$ cat config.mk
export PLATFORM = ihp-sg13g2
export DESIGN_NAME = mandel_scan_ctrl
export DESIGN_NICKNAME = d
export VERILOG_FILES = /design/src/rtl/mandel_scan_ctrl.sv
export SDC_FILE = /design/constraint.sdc
export NUM_CORES = 1
export LEC_CHECK = 0
export BUFFER_PORTS_ARGS = -buffer_cell sg13g2_buf_2
export CELL_PAD_IN_SITES_DETAIL_PLACEMENT = 0
export CELL_PAD_IN_SITES_GLOBAL_PLACEMENT = 1
export CORE_MARGIN = 20
export CORE_UTILIZATION = 25
export CTS_CLUSTER_SIZE = 6
export DETAILED_ROUTE_END_ITERATION = 8
export PLACE_DENSITY_LB_ADDON = 0.1
export SLEW_MARGIN = 10
export SYNTH_ARGS = -nofsm -noshare
export SYNTH_HDL_FRONTEND = slang
export SYNTH_SLANG_ARGS = --single-unit
$ cat constraint.sdc
create_clock -name clk -period 2.7 [get_ports clk]
set_clock_uncertainty 0.2 [all_clocks]
set_input_delay 0.135 -clock clk [delete_from_list [all_inputs] [get_ports clk]]
set_output_delay 0.135 -clock clk [all_outputs]
set_load 0.03 [all_outputs]
$ cat src/rtl/mandel_scan_ctrl.sv
// Frame sequencer for the Mandelbrot renderer: walks the raster,
// requests escape counts for each c, and plots the mapped colour.
module mandel_scan_ctrl #(
  parameter int unsigned        W        = 160,
  parameter int unsigned        H        = 120,
  parameter logic [7:0]         MAX_ITER = 8'd32,
  parameter logic signed [31:0] XMIN     = -(32'sd2 <<< 22),
  parameter logic signed [31:0] YMAX     = (32'sd1 <<< 22),
  parameter logic signed [31:0] DX       = 32'((64'd4 << 22) / 64'(W)),
  parameter logic signed [31:0] DY       = 32'((64'd2 << 22) / 64'(H))
) (
  input  logic        clk,
  input  logic        rstn,
  input  logic        start,
  output logic        done,
  output logic        eng_req_valid,
  input  logic        eng_req_ready,
  output logic [31:0] eng_cx,
  output logic [31:0] eng_cy,
  input  logic        eng_rsp_valid,
  input  logic [7:0]  eng_iters,
  output logic [8:0]  vga_x,
  output logic [7:0]  vga_y,
  output logic [2:0]  vga_colour,
  output logic        vga_plot
);

  localparam logic [8:0] XLAST = 9'(W - 1);
  localparam logic [7:0] YLAST = 8'(H - 1);

  typedef enum logic [2:0] {
    S_IDLE,
    S_ISSUE,
    S_WAIT,
    S_PLOT,
    S_DONE
  } state_t;

  state_t             r_state;
  logic [8:0]         r_x;
  logic [7:0]         r_y;
  logic signed [31:0] r_cx;
  logic signed [31:0] r_cy;
  logic               r_done;
  logic               r_valid;
  logic               r_plot;
  logic [8:0]         r_vx;
  logic [7:0]         r_vy;
  logic [2:0]         r_colour;

  logic               w_accept;
  logic               w_x_last;
  logic               w_y_last;
  logic [2:0]         w_colour;

  assign w_accept = r_valid & eng_req_ready;
  assign w_x_last = (r_x >= XLAST);
  assign w_y_last = (r_y >= YLAST);

  // Counts at or beyond the limit are "in set" and drawn black.
  assign w_colour = (eng_iters >= MAX_ITER) ? 3'b000
                                            : eng_iters[2:0];

  always_ff @(posedge clk or negedge rstn) begin
    if (!rstn) begin
      r_state  <= S_IDLE;
      r_x      <= '0;
      r_y      <= '0;
      r_cx     <= '0;
      r_cy     <= '0;
      r_done   <= 1'b0;
      r_valid  <= 1'b0;
      r_plot   <= 1'b0;
      r_vx     <= '0;
      r_vy     <= '0;
      r_colour <= '0;
    end else begin
      r_plot <= 1'b0;
      unique case (r_state)
        S_IDLE: begin
          r_x    <= '0;
          r_y    <= '0;
          r_cx   <= XMIN;
          r_cy   <= YMAX;
          r_done <= 1'b0;
          if (start) begin
            r_valid <= 1'b1;
            r_state <= S_ISSUE;
          end
        end
        S_ISSUE: begin
          if (w_accept) begin
            r_valid <= 1'b0;
            r_state <= S_WAIT;
          end
        end
        S_WAIT: begin
          if (eng_rsp_valid) begin
            r_colour <= w_colour;
            r_vx     <= r_x;
            r_vy     <= r_y;
            r_plot   <= 1'b1;
            r_state  <= S_PLOT;
          end
        end
        S_PLOT: begin
          if (!w_x_last) begin
            r_x     <= r_x + 9'd1;
            r_cx    <= r_cx + DX;
            r_valid <= 1'b1;
            r_state <= S_ISSUE;
          end else if (!w_y_last) begin
            r_x     <= '0;
            r_cx    <= XMIN;
            r_y     <= r_y + 8'd1;
            r_cy    <= r_cy - DY;
            r_valid <= 1'b1;
            r_state <= S_ISSUE;
          end else begin
            r_done  <= 1'b1;
            r_state <= S_DONE;
          end
        end
        S_DONE: begin
          // A new frame needs start to fall first.
          if (!start) begin
            r_done  <= 1'b0;
            r_state <= S_IDLE;
          end
        end
        default: begin
          r_valid <= 1'b0;
          r_done  <= 1'b0;
          r_state <= S_IDLE;
        end
      endcase
    end
  end

  assign done          = r_done;
  assign eng_req_valid = r_valid;
  assign eng_cx        = r_cx;
  assign eng_cy        = r_cy;
  assign vga_x         = r_vx;
  assign vga_y         = r_vy;
  assign vga_colour    = r_colour;
  assign vga_plot      = r_plot;

endmodule

==> results.json, run 1 <==
{
  "wirelength_mm": 22.1,
  "cts_max_level": 4,
  "register_bit_total_from_synthesis": 105,
  "proportion_of_synthesized_chip_area_in_sequential_cells_pct": 53.1,
  "cts_tree": "built",
  "clkSinkCount": 105,
  "final-hold-violation-count": 0,
  "unrepaired_setup_endpoints_after_global_routing": "no",
  "ios": 100,
  "floorplan.rows": 51,
  "synthToLayoutAreaGrowth_pct": 17.9,
  "final.period_utilization_pct": 76.9,
  "nets": 703,
  "cp_cell_sequence": "nor2b_1 -> nand2_1 -> or3_1 -> buf_1 -> buf_1 -> nor4_1 -> xnor2_1 -> nor2_1",
  "chipHeight_um": 237,
  "crit_type": "reg -> reg",
  "layout-drive-gt1-share_pct": 18.6,
  "drt_pass1_iterations": 4,
  "timing.setup.tns_ns": 0,
  "static-leakage-power_nw": 1710,
  "required_ns": 2.68,
  "timing.critical_path.from_type": "flop",
  "post-route-min-period_ns": 2.08,
  "detail_route.iter0.violations": 135,
  "min_path_type": "reg -> reg",
  "clockBufferDepth": 2,
  "number_of_nets_produced_by_synthesis": 571,
  "dominantRegCellSynth": "sg13g2_dfrbpq_1",
  "finish.cell_count_without_fillers": 695,
  "syn_inst": 558,
  "cp_num_buf_inv": 2,
  "timing.critical_path.slowest_cell_delay_ns": 0.32,
  "route.vias.total": 4342,
  "max-cap-violations": 0,
  "critPathMaxFanout": 8,
  "grt.overflow.total": 0,
  "worstMarginPinSlew_ns": 0.413,
  "max_clock_freq_mhz": 482,
  "vias_per_cell": 6.25,
  "post-dp-hpwl_mm": 16.9,
  "top_delay_family_on_crit_path": "simple AND/OR/NAND/NOR gates",
  "cpMostUsedCell": "sg13g2_buf_1",
  "endpoint_kind": "flop",
  "arrival_ns": 2.05,
  "peak_supply_drop_uv": 5290,
  "clk_latency_ns": 0.30,
  "failed_checks": "max-fanout violations",
  "finish.instance_area_um2": 11400,
  "cts.root.buffer_cell": "sg13g2_buf_8",
  "mappedNetlistArea_um2": 9690,
  "ff2ff_setup_slack_ns": 0.62,
  "initial_core_util_pct": 25.6,
  "fin_hold_ws_ns": 0.0977,
  "worst_setup_hold_path_clk_slew_ns": 0.03,
  "track_usage_pct": 5.34,
  "gp_congestion": 0.488,
  "status": "complete, but fails checks",
  "yosys.cell_types.count": 36,
  "slowest_stage": "sg13g2_or3_1",
  "yosys.area.top_type_share_pct": 53.1,
  "antenna_cells": 0,
  "routed_wire_length_per_instance_um": 31.8,
  "tapcell.inserted": 0,
  "initial_antenna_violation_count": 0,
  "placed_area_um2": 10500,
  "top_cell_types_by_occurrence_after_synthesis": "105 x sg13g2_dfrbpq_1, 71 x sg13g2_o21ai_1, 46 x sg13g2_nor2_1, 41 x sg13g2_nand2_1, 32 x sg13g2_a21oi_1",
  "synth.avg_cell_area_um2": 17.4,
  "global_route_wire_length_before_repair_mm": 33.7,
  "synthesis.yosys.warnings": 1,
  "die-width_um": 237,
  "report.final.setup_viol": 0,
  "rel_slew_slack_pct": 83.5,
  "synth_top_area_cell": "sg13g2_dfrbpq_1",
  "total_clock_buffers_created_by_cts": 17,
  "post-synth-top-count-cell": "sg13g2_dfrbpq_1",
  "drt.antenna.violating_nets": 0,
  "die_area_um2": 56100,
  "place.detailed.instances": 661,
  "ys_top_cells_by_area": "sg13g2_dfrbpq_1 53%, sg13g2_o21ai_1 6.6%, sg13g2_mux2_1 3.9%, sg13g2_nor2_1 3.4%, sg13g2_nand2_1 3.1%",
  "total_power_after_layout_w": 0.00466,
  "area_of_the_placeable_core_um2": 37800,
  "port-buffer-count": 96,
  "drv_fanout": 1,
  "maximum_number_of_pins_on_one_net_before_global_route_repair": 17,
  "first_global_vias": 4664,
  "timing.final.max_slew_violations": 0,
  "power_per_cell_area_nw_per_um2": 407,
  "remaining_drc_errors": 0
}
## sequential cells by signal, summed over array words and instances (netlist names), 3 cells and up
register and flops:
eng_cx 32, eng_cy 32, r_x 8, r_y 8, vga_x 8, vga_y 8
r_state 3, vga_colour 3
## power breakdown
group	switching (W)	total (W)	internal, W
clock	0.000471	0.00137	0.000895
sequential	0.000118	0.00242	0.00230
combinational	0.000585	0.000868	0.000284
## area by class of cell
class	count	area, um2
Inverter	17	92.5
Clock buffer	17	749
Fill cell	2535	26400
Multi-Input combinational cell	398	4040
Tie cell	1	7.26
Sequential cell	105	5140
Clock inverter	7	38.1
Timing Repair Buffer	150	1360
## worst reg2reg max path: stages, from the launching register on
cell,delay [ns]
sg13g2_dfrbpq_1,0.25
sg13g2_nor2b_1,0.18
sg13g2_nand2_1,0.25
sg13g2_or3_1,0.33
sg13g2_buf_1,0.19
sg13g2_buf_1,0.19
sg13g2_nor4_1,0.20
sg13g2_xnor2_1,0.13
sg13g2_nor2_1,0.04
## routing by layer
| layer | vias to the layer above | wire length (um) | track usage [%] |
|---|---|---|---|
| Metal1 | 2287 | - | - |
| Metal2 | 2047 | 12200 | 13.1 |
| Metal3 | 8 | 9850 | 8.73 |
| Metal4 | 0 | 16 | 0 |
| Metal5 | - | 0 | 0 |
## repair_timing
item                       in CTS  in global routing
setup buffers                   0                  0
gates resized for setup         0                  0
hold endpoints to repair       12                  0
hold buffers                   10                  0
setup endpoints to repair       0                  0
## worst paths after layout
kind	from	to	cells past startpoint
setup / recovery	r_state[0]	eng_cy[15]	8
hold / removal	vga_y[7]	vga_y[7]	2
setup reg to reg	r_state[0]	eng_cy[15]	8
hold reg to reg	vga_y[7]	vga_y[7]	2
max in group asynchronous	rstn	vga_x[5]	5
min in group asynchronous	rstn	eng_cy[20]	2
## logic make-up (layout without fill, tap and decap cells)
logic type | after synthesis | in the layout | synth area share (%)
AND/OR/NAND/NOR | 227 | 227 | 21.6
AO/OA/AOI/OAI | 130 | 130 | 13.1
flip-flops | 105 | 105 | 53.1
buffers and inverters | 54 | 191 | 5.22
multiplexers | 21 | 21 | 3.93
XOR/XNOR | 20 | 20 | 3.00
other | 1 | 1 | 0.0749
## per-stage QoR
step           worst slack [ns]  utilization (%)
2_1_floorplan              1.07                -
3_3_place_gp              0.621             27.7
3_5_place_dp              0.614             27.7
4_1_cts                   0.608             30.2
5_1_grt                   0.453             30.2
6_report                  0.624             30.2
## cell usage in the layout (no fill, tap or decap), drive strengths merged, types with 21 or more instances in the layout
cell type | Yosys | routed
nand3 | 23 | 23
o21ai | 71 | 71
a21oi | 34 | 34
nor3 | 24 | 24
dfrbpq | 105 | 105
inv | 17 | 24
buf | 37 | 157
nand2 | 42 | 42
mux2 | 21 | 21
nor2 | 49 | 49
Note: power is estimated with default switching activity, not from simulation.
==> inputs of run 2 (changes only) <==
==> constraint.sdc (replaced) <==
create_clock -name clk -period 1.7 [get_ports clk]
set_clock_uncertainty 0.2 [all_clocks]
set_input_delay 0.085 -clock clk [delete_from_list [all_inputs] [get_ports clk]]
set_output_delay 0.085 -clock clk [all_outputs]
set_load 0.03 [all_outputs]
==> run 2 against run 1 <==
  * The run still ends with max-fanout violations unresolved
  * Sequential power rose by 57%
  * Critical path type unchanged
  * Clock power rose by 58%
  * Non-clock buffer count rose by 58
  * Die area did not move
==> results.json, run 2 (synthesized netlist as in run 1, its figures left out) <==
{
  "status": "complete, but fails checks",
  "failed_checks": "max-fanout violations",
  "arrival_ns": 1.57,
  "rel_slew_slack_pct": 88.4,
  "area_of_the_placeable_core_um2": 37800,
  "peak_supply_drop_uv": 7470,
  "drv_fanout": 1,
  "track_usage_pct": 5.34,
  "timing.setup.tns_ns": 0,
  "p_clk_share_pct": 28.9,
  "report.final.setup_viol": 0,
  "total_clock_buffers_created_by_cts": 17,
  "r2r.worst_path.cells": 8,
  "endpoint_kind": "flop",
  "slowest_stage": "sg13g2_or4_1",
  "reg2reg_from": "eng_cy[2]",
  "static-leakage-power_nw": 1680,
  "grt.overflow.total": 0,
  "worstMarginPinSlew_ns": 0.290,
  "nets": 761,
  "gp_congestion": 0.489,
  "wirelength_mm": 22.3,
  "final-hold-violation-count": 0,
  "crit_type": "reg -> reg",
  "intPower_w": 0.00564,
  "cp_num_buf_inv": 2,
  "drt_pass1_iterations": 4,
  "floorplan.rows": 51,
  "global_route_wire_length_before_repair_mm": 33.6,
  "timing.critical_path.slowest_cell_delay_ns": 0.22,
  "final.period_utilization_pct": 93.3,
  "final_core_util_pct": 31.6,
  "final_cell_mix": "112 x sg13g2_buf_2, 105 x sg13g2_dfrbpq_1, 80 x sg13g2_buf_1",
  "initial_core_util_pct": 25.6,
  "clkSinkCount": 105,
  "clockBufferDepth": 2,
  "layout-drive-gt1-share_pct": 20.2,
  "fillerInstances": 2511,
  "post-route-min-period_ns": 1.59,
  "vias_per_cell": 6.03,
  "layout.cells.most_common": "sg13g2_buf_2",
  "cp_cell_sequence": "or4_1 -> a221oi_1 -> buf_2 -> a21oi_2 -> buf_2 -> nor4_2 -> xnor2_1 -> nor2_1",
  "antenna_cells": 0,
  "first_global_vias": 4744,
  "top_delay_family_on_crit_path": "simple AND/OR/NAND/NOR gates",
  "chipHeight_um": 237,
  "detail_route.iter0.violations": 193,
  "fin_hold_ws_ns": 0.0924,
  "max-cap-violations": 0,
  "crit_end": "eng_cy[31]",
  "worstSetupStartpoint": "eng_cy[2]",
  "drt.antenna.violating_nets": 0,
  "max_clock_freq_mhz": 631,
  "cpMostUsedCell": "sg13g2_buf_2",
  "routed_wire_length_per_instance_um": 29.6,
  "unrepaired_setup_endpoints_after_global_routing": "no",
  "comb_power_share_pct": 20.9,
  "placed_area_um2": 10900,
  "initial_antenna_violation_count": 0,
  "cells_on_worst_hold_path": 2,
  "die_area_um2": 56100,
  "remaining_drc_errors": 0,
  "post-dp-hpwl_mm": 17.3,
  "clk_latency_ns": 0.30,
  "min_path_type": "reg -> reg",
  "finish.instance_area_um2": 12000,
  "port-buffer-count": 96,
  "cts_max_level": 4,
  "required_ns": 1.68,
  "worst_setup_hold_path_clk_slew_ns": 0.03,
  "tapcell.inserted": 0,
  "timing.critical_path.from_type": "flop",
  "cts.root.buffer_cell": "sg13g2_buf_8",
  "route.vias.total": 4541,
  "die-width_um": 237,
  "critPathMaxFanout": 6,
  "cp_num_cells": 8,
  "timing.final.max_slew_violations": 0,
  "ios": 100,
  "power_per_cell_area_nw_per_um2": 629,
  "power.share.sequential_pct": 50.3,
  "total_switching_power_w": 0.00189,
  "power.switching_fraction_pct": 25.0,
  "ff2ff_setup_slack_ns": 0.11,
  "maximum_number_of_pins_on_one_net_before_global_route_repair": 17,
  "cts_tree": "built",
  "synthToLayoutAreaGrowth_pct": 23.5,
  "timing.rr.end": "eng_cy[31]"
}
-- run 2: changes by cell type in the layout (fill, tap and decap cells not counted), moves of 3 or more --
| cell | before | now |
|---|---|---|
| sg13g2_buf_1 | 40 | 80 |
| sg13g2_buf_2 | 100 | 112 |
| sg13g2_buf_4 | 0 | 3 |
| sg13g2_buf_8 | 1 | 4 |
-- run 2: power by group through the flow --
stage | Clock, W | Combinational [W] | Sequential [W]
finish | 0.00217 | 0.00157 | 0.00379
global route | 0.00232 | 0.00175 | 0.00381
CTS | 0.00223 | 0.00161 | 0.00379
detailed placement | 0 | 0.00158 | 0.00382
global placement | 0 | 0.00158 | 0.00382
floorplan | 0 | 0.000786 | 0.00399
-- run 2: cell type report --
cell class	count	area [um2]	share of cell area [%]
Clock inverter	7	38.1	0.318
Inverter	17	92.5	0.773
Clock buffer	17	749	6.26
Multi-Input combinational cell	398	4060	34.0
Timing Repair Buffer	208	1870	15.7
Tie cell	1	7.26	0.0606
Sequential cell	105	5140	43.0
-- run 2: worst min-delay path by stage --
stage / from / endpoint / slack (ns)
floorplan: rstn / done / -0.02
global placement: eng_iters[0] / vga_colour[0] / 0.07
detailed placement: eng_iters[0] / vga_colour[0] / 0.07
CTS: r_y[6] / r_y[6] / 0.1
global route: vga_y[7] / vga_y[7] / 0.12
finish: r_y[6] / r_y[6] / 0.09
-- run 2: worst reg2reg max path, delay by kind of cell, from the launching register on --
| family | cells | stage delay [ns] |
|---|---|---|
| compound gates | 2 | 0.26 |
| simple gates | 3 | 0.42 |
| xor+xnor | 1 | 0.12 |
| buf+inv | 2 | 0.26 |
| flops | 1 | 0.21 |
-- run 2: layer usage --
metal | global-route usage, % | wire length [um] | vias up
Metal4 | 0.0548 | 198 | 0
Metal2 | 13.2 | 12200 | 2090
Metal5 | 0 | 0 | -
Metal3 | 8.60 | 9960 | 34
Metal1 | - | - | 2417
-- run 2: metrics by stage --
stage / setup WS (ns) / total power, W / instances
6_report: 0.114 / 0.00753 / 753
5_1_grt: 0.00212 / 0.00789 / 753
4_1_cts: 0.0445 / 0.00763 / 743
3_5_place_dp: 0.0579 / 0.00541 / 709
3_3_place_gp: 0.0615 / 0.00540 / 709
2_1_floorplan: 0.0677 / 0.00478 / 558
-- run 2: what timing repair did --
action,CTS,global route
endpoints found under the setup margin,0,31
hold endpoints to repair,18,0
hold buffers,10,0
resized for setup,0,7
setup buffers,0,10
==> inputs of run 3 (changes only) <==
--- a/config.mk
+++ b/config.mk
@@ -12,7 +12,9 @@
 export CORE_UTILIZATION = 25
 export CTS_CLUSTER_SIZE = 6
 export DETAILED_ROUTE_END_ITERATION = 8
+export GPL_ROUTABILITY_DRIVEN = 1
 export PLACE_DENSITY_LB_ADDON = 0.1
+export RECOVER_POWER = 50
 export SLEW_MARGIN = 10
 export SYNTH_ARGS = -nofsm -noshare
 export SYNTH_HDL_FRONTEND = slang
==> run 3 against run 2 <==
  * The run still ends with max-fanout violations unresolved
  * Sequential cell count did not move
  * Combinational power fell by 3%
  * Cell count did not move
  * Critical path depth did not move
  * Sequential power barely moved
  * Register-to-register slack barely moved
  * Clock power barely moved
  * Global-route usage did not move
  * Sequential share of layout area rose by 0.57 points
  * First-iteration DRC count fell by 6.7%
  * Largest power group unchanged
  * Highest routed layer unchanged
==> results.json, run 3 (synthesized netlist as in run 1, its figures left out) <==
{
  "post-route-min-period_ns": 1.58,
  "timing.critical_path.slowest_cell_delay_ns": 0.22,
  "top_delay_family_on_crit_path": "simple AND/OR/NAND/NOR gates",
  "maximum_number_of_pins_on_one_net_before_global_route_repair": 17,
  "clk_latency_ns": 0.30,
  "worst_setup_hold_path_clk_slew_ns": 0.03,
  "routed_wire_length_per_instance_um": 29.5,
  "total_clock_buffers_created_by_cts": 17,
  "global_route_wire_length_before_repair_mm": 33.6,
  "port-buffer-count": 96,
  "tapcell.inserted": 0,
  "max-cap-violations": 0,
  "peak_supply_drop_uv": 7460,
  "cts_tree": "built",
  "grt.overflow.total": 0,
  "endpoint_kind": "flop",
  "detail_route.iter0.violations": 180,
  "max_clock_freq_mhz": 632,
  "required_ns": 1.68,
  "area_of_the_placeable_core_um2": 37800,
  "rel_slew_slack_pct": 88.3,
  "cts_max_level": 4,
  "timing.critical_path.from_type": "flop",
  "chipHeight_um": 237,
  "arrival_ns": 1.56,
  "final_cell_mix": "167 x sg13g2_buf_1, 105 x sg13g2_dfrbpq_1, 71 x sg13g2_o21ai_1",
  "die_area_um2": 56100,
  "finish.instance_area_um2": 11800,
  "timing.final.max_slew_violations": 0,
  "route.vias.total": 4528,
  "antenna_cells": 0,
  "cp_cell_sequence": "or4_1 -> a221oi_1 -> buf_2 -> a21oi_2 -> buf_2 -> nor4_2 -> xnor2_1 -> nor2_1",
  "min_path_type": "reg -> reg",
  "die-width_um": 237,
  "critPathMaxFanout": 6,
  "remaining_drc_errors": 0,
  "unrepaired_setup_endpoints_after_global_routing": "no",
  "drt.antenna.violating_nets": 0,
  "placed_area_um2": 10900,
  "cts.root.buffer_cell": "sg13g2_buf_8",
  "cp_num_buf_inv": 2,
  "final-hold-violation-count": 0,
  "power_per_cell_area_nw_per_um2": 634,
  "cp_num_cells": 8,
  "fin_hold_ws_ns": 0.0930,
  "post-dp-hpwl_mm": 17.3,
  "static-leakage-power_nw": 1680,
  "drt_pass1_iterations": 4,
  "first_global_vias": 4744,
  "nets": 761,
  "final.period_utilization_pct": 93.1,
  "vias_per_cell": 6.01,
  "gp_congestion": 0.489,
  "report.final.setup_viol": 0,
  "cpMostUsedCell": "sg13g2_buf_2",
  "slowest_stage": "sg13g2_or4_1",
  "clkSinkCount": 105,
  "floorplan.rows": 51,
  "ios": 100,
  "multi_input_area_um2": 4060,
  "cells_on_worst_hold_path": 2,
  "track_usage_pct": 5.34,
  "drv_fanout": 1,
  "initial_antenna_violation_count": 0,
  "r2r.worst_path.cells": 8,
  "initial_core_util_pct": 25.6,
  "worstMarginPinSlew_ns": 0.293,
  "wirelength_mm": 22.2,
  "layout.cells.most_common": "sg13g2_buf_1",
  "layout-drive-gt1-share_pct": 8.63,
  "total_area_of_sequential_cells_um2": 5140,
  "clockBufferDepth": 2,
  "status": "complete, but fails checks",
  "synthToLayoutAreaGrowth_pct": 21.9,
  "failed_checks": "max-fanout violations",
  "fillerInstances": 2541,
  "timing.setup.tns_ns": 0,
  "crit_type": "reg -> reg"
}
==> run 3: cell count changes in the layout (fill, tap and decap cells not counted) <==
| cell | before | now |
|---|---|---|
| sg13g2_buf_2 | 112 | 25 |
| sg13g2_buf_1 | 80 | 167 |
==> run 3: final cells by class <==
cell class                 instances  share of cell area [%]
inverter                          17                   0.783
multi-input combinational        398                    34.4
timing repair buffer             208                    14.5
clock buffer                      17                    6.34
clock inverter                     7                   0.323
sequential                       105                    43.5
tie                                1                  0.0614
==> run 3: worst paths after layout <==
kind / startpoint / endpoint / slack [ns]
worst min register to register: r_y[6] / r_y[6] / 0.09
max in group asynchronous: rstn / vga_y[1] / 0.45
worst max register to register: eng_cy[2] / eng_cy[31] / 0.12
worst min-delay path: r_y[6] / r_y[6] / 0.09
min in group asynchronous: rstn / eng_cy[13] / 0.27
worst max-delay path: eng_cy[2] / eng_cy[31] / 0.12
==> run 3: what timing repair did <==
action | CTS | global route
endpoints found under the hold margin | 18 | 0
setup buffers | 0 | 10
endpoints found under the setup margin | 0 | 31
hold buffers | 10 | 0
gates resized for setup | 0 | 7
==> run 3: per-layer routing <==
layer / up-vias / wire length [um] / global-route usage [%]
Metal1: 2419 / - / -
Metal2: 2077 / 12100 / 13.2
Metal3: 32 / 9890 / 8.60
Metal4: 0 / 181 / 0.0548
Metal5: - / 0 / 0
==> run 3: power by group <==
part / total, W / internal [W] / switching, W
sequential: 0.00378 / 0.00366 / 0.000127
clock: 0.00218 / 0.00142 / 0.000753
combinational: 0.00153 / 0.000531 / 0.00100
==> run 3: worst reg2reg max path, stage by stage, from the launching register on <==
cell             delay [ns]
sg13g2_dfrbpq_1        0.20
sg13g2_or4_1           0.22
sg13g2_a221oi_1        0.15
sg13g2_buf_2           0.14
sg13g2_a21oi_2         0.11
sg13g2_buf_2           0.12
sg13g2_nor4_2          0.16
sg13g2_xnor2_1         0.12
sg13g2_nor2_1          0.04
==> run 3: metrics by stage <==
step | power (W) | setup slack [ns] | cells | util, %
after floorplan | 0.00478 | 0.0677 | 558 | -
after detailed placement | 0.00541 | 0.0579 | 709 | 28.8
after CTS | 0.00763 | 0.0445 | 743 | 31.3
after global placement | 0.00540 | 0.0615 | 709 | 28.8
after global routing | 0.00785 | 0.00339 | 753 | 31.2
final | 0.00749 | 0.117 | 753 | 31.2
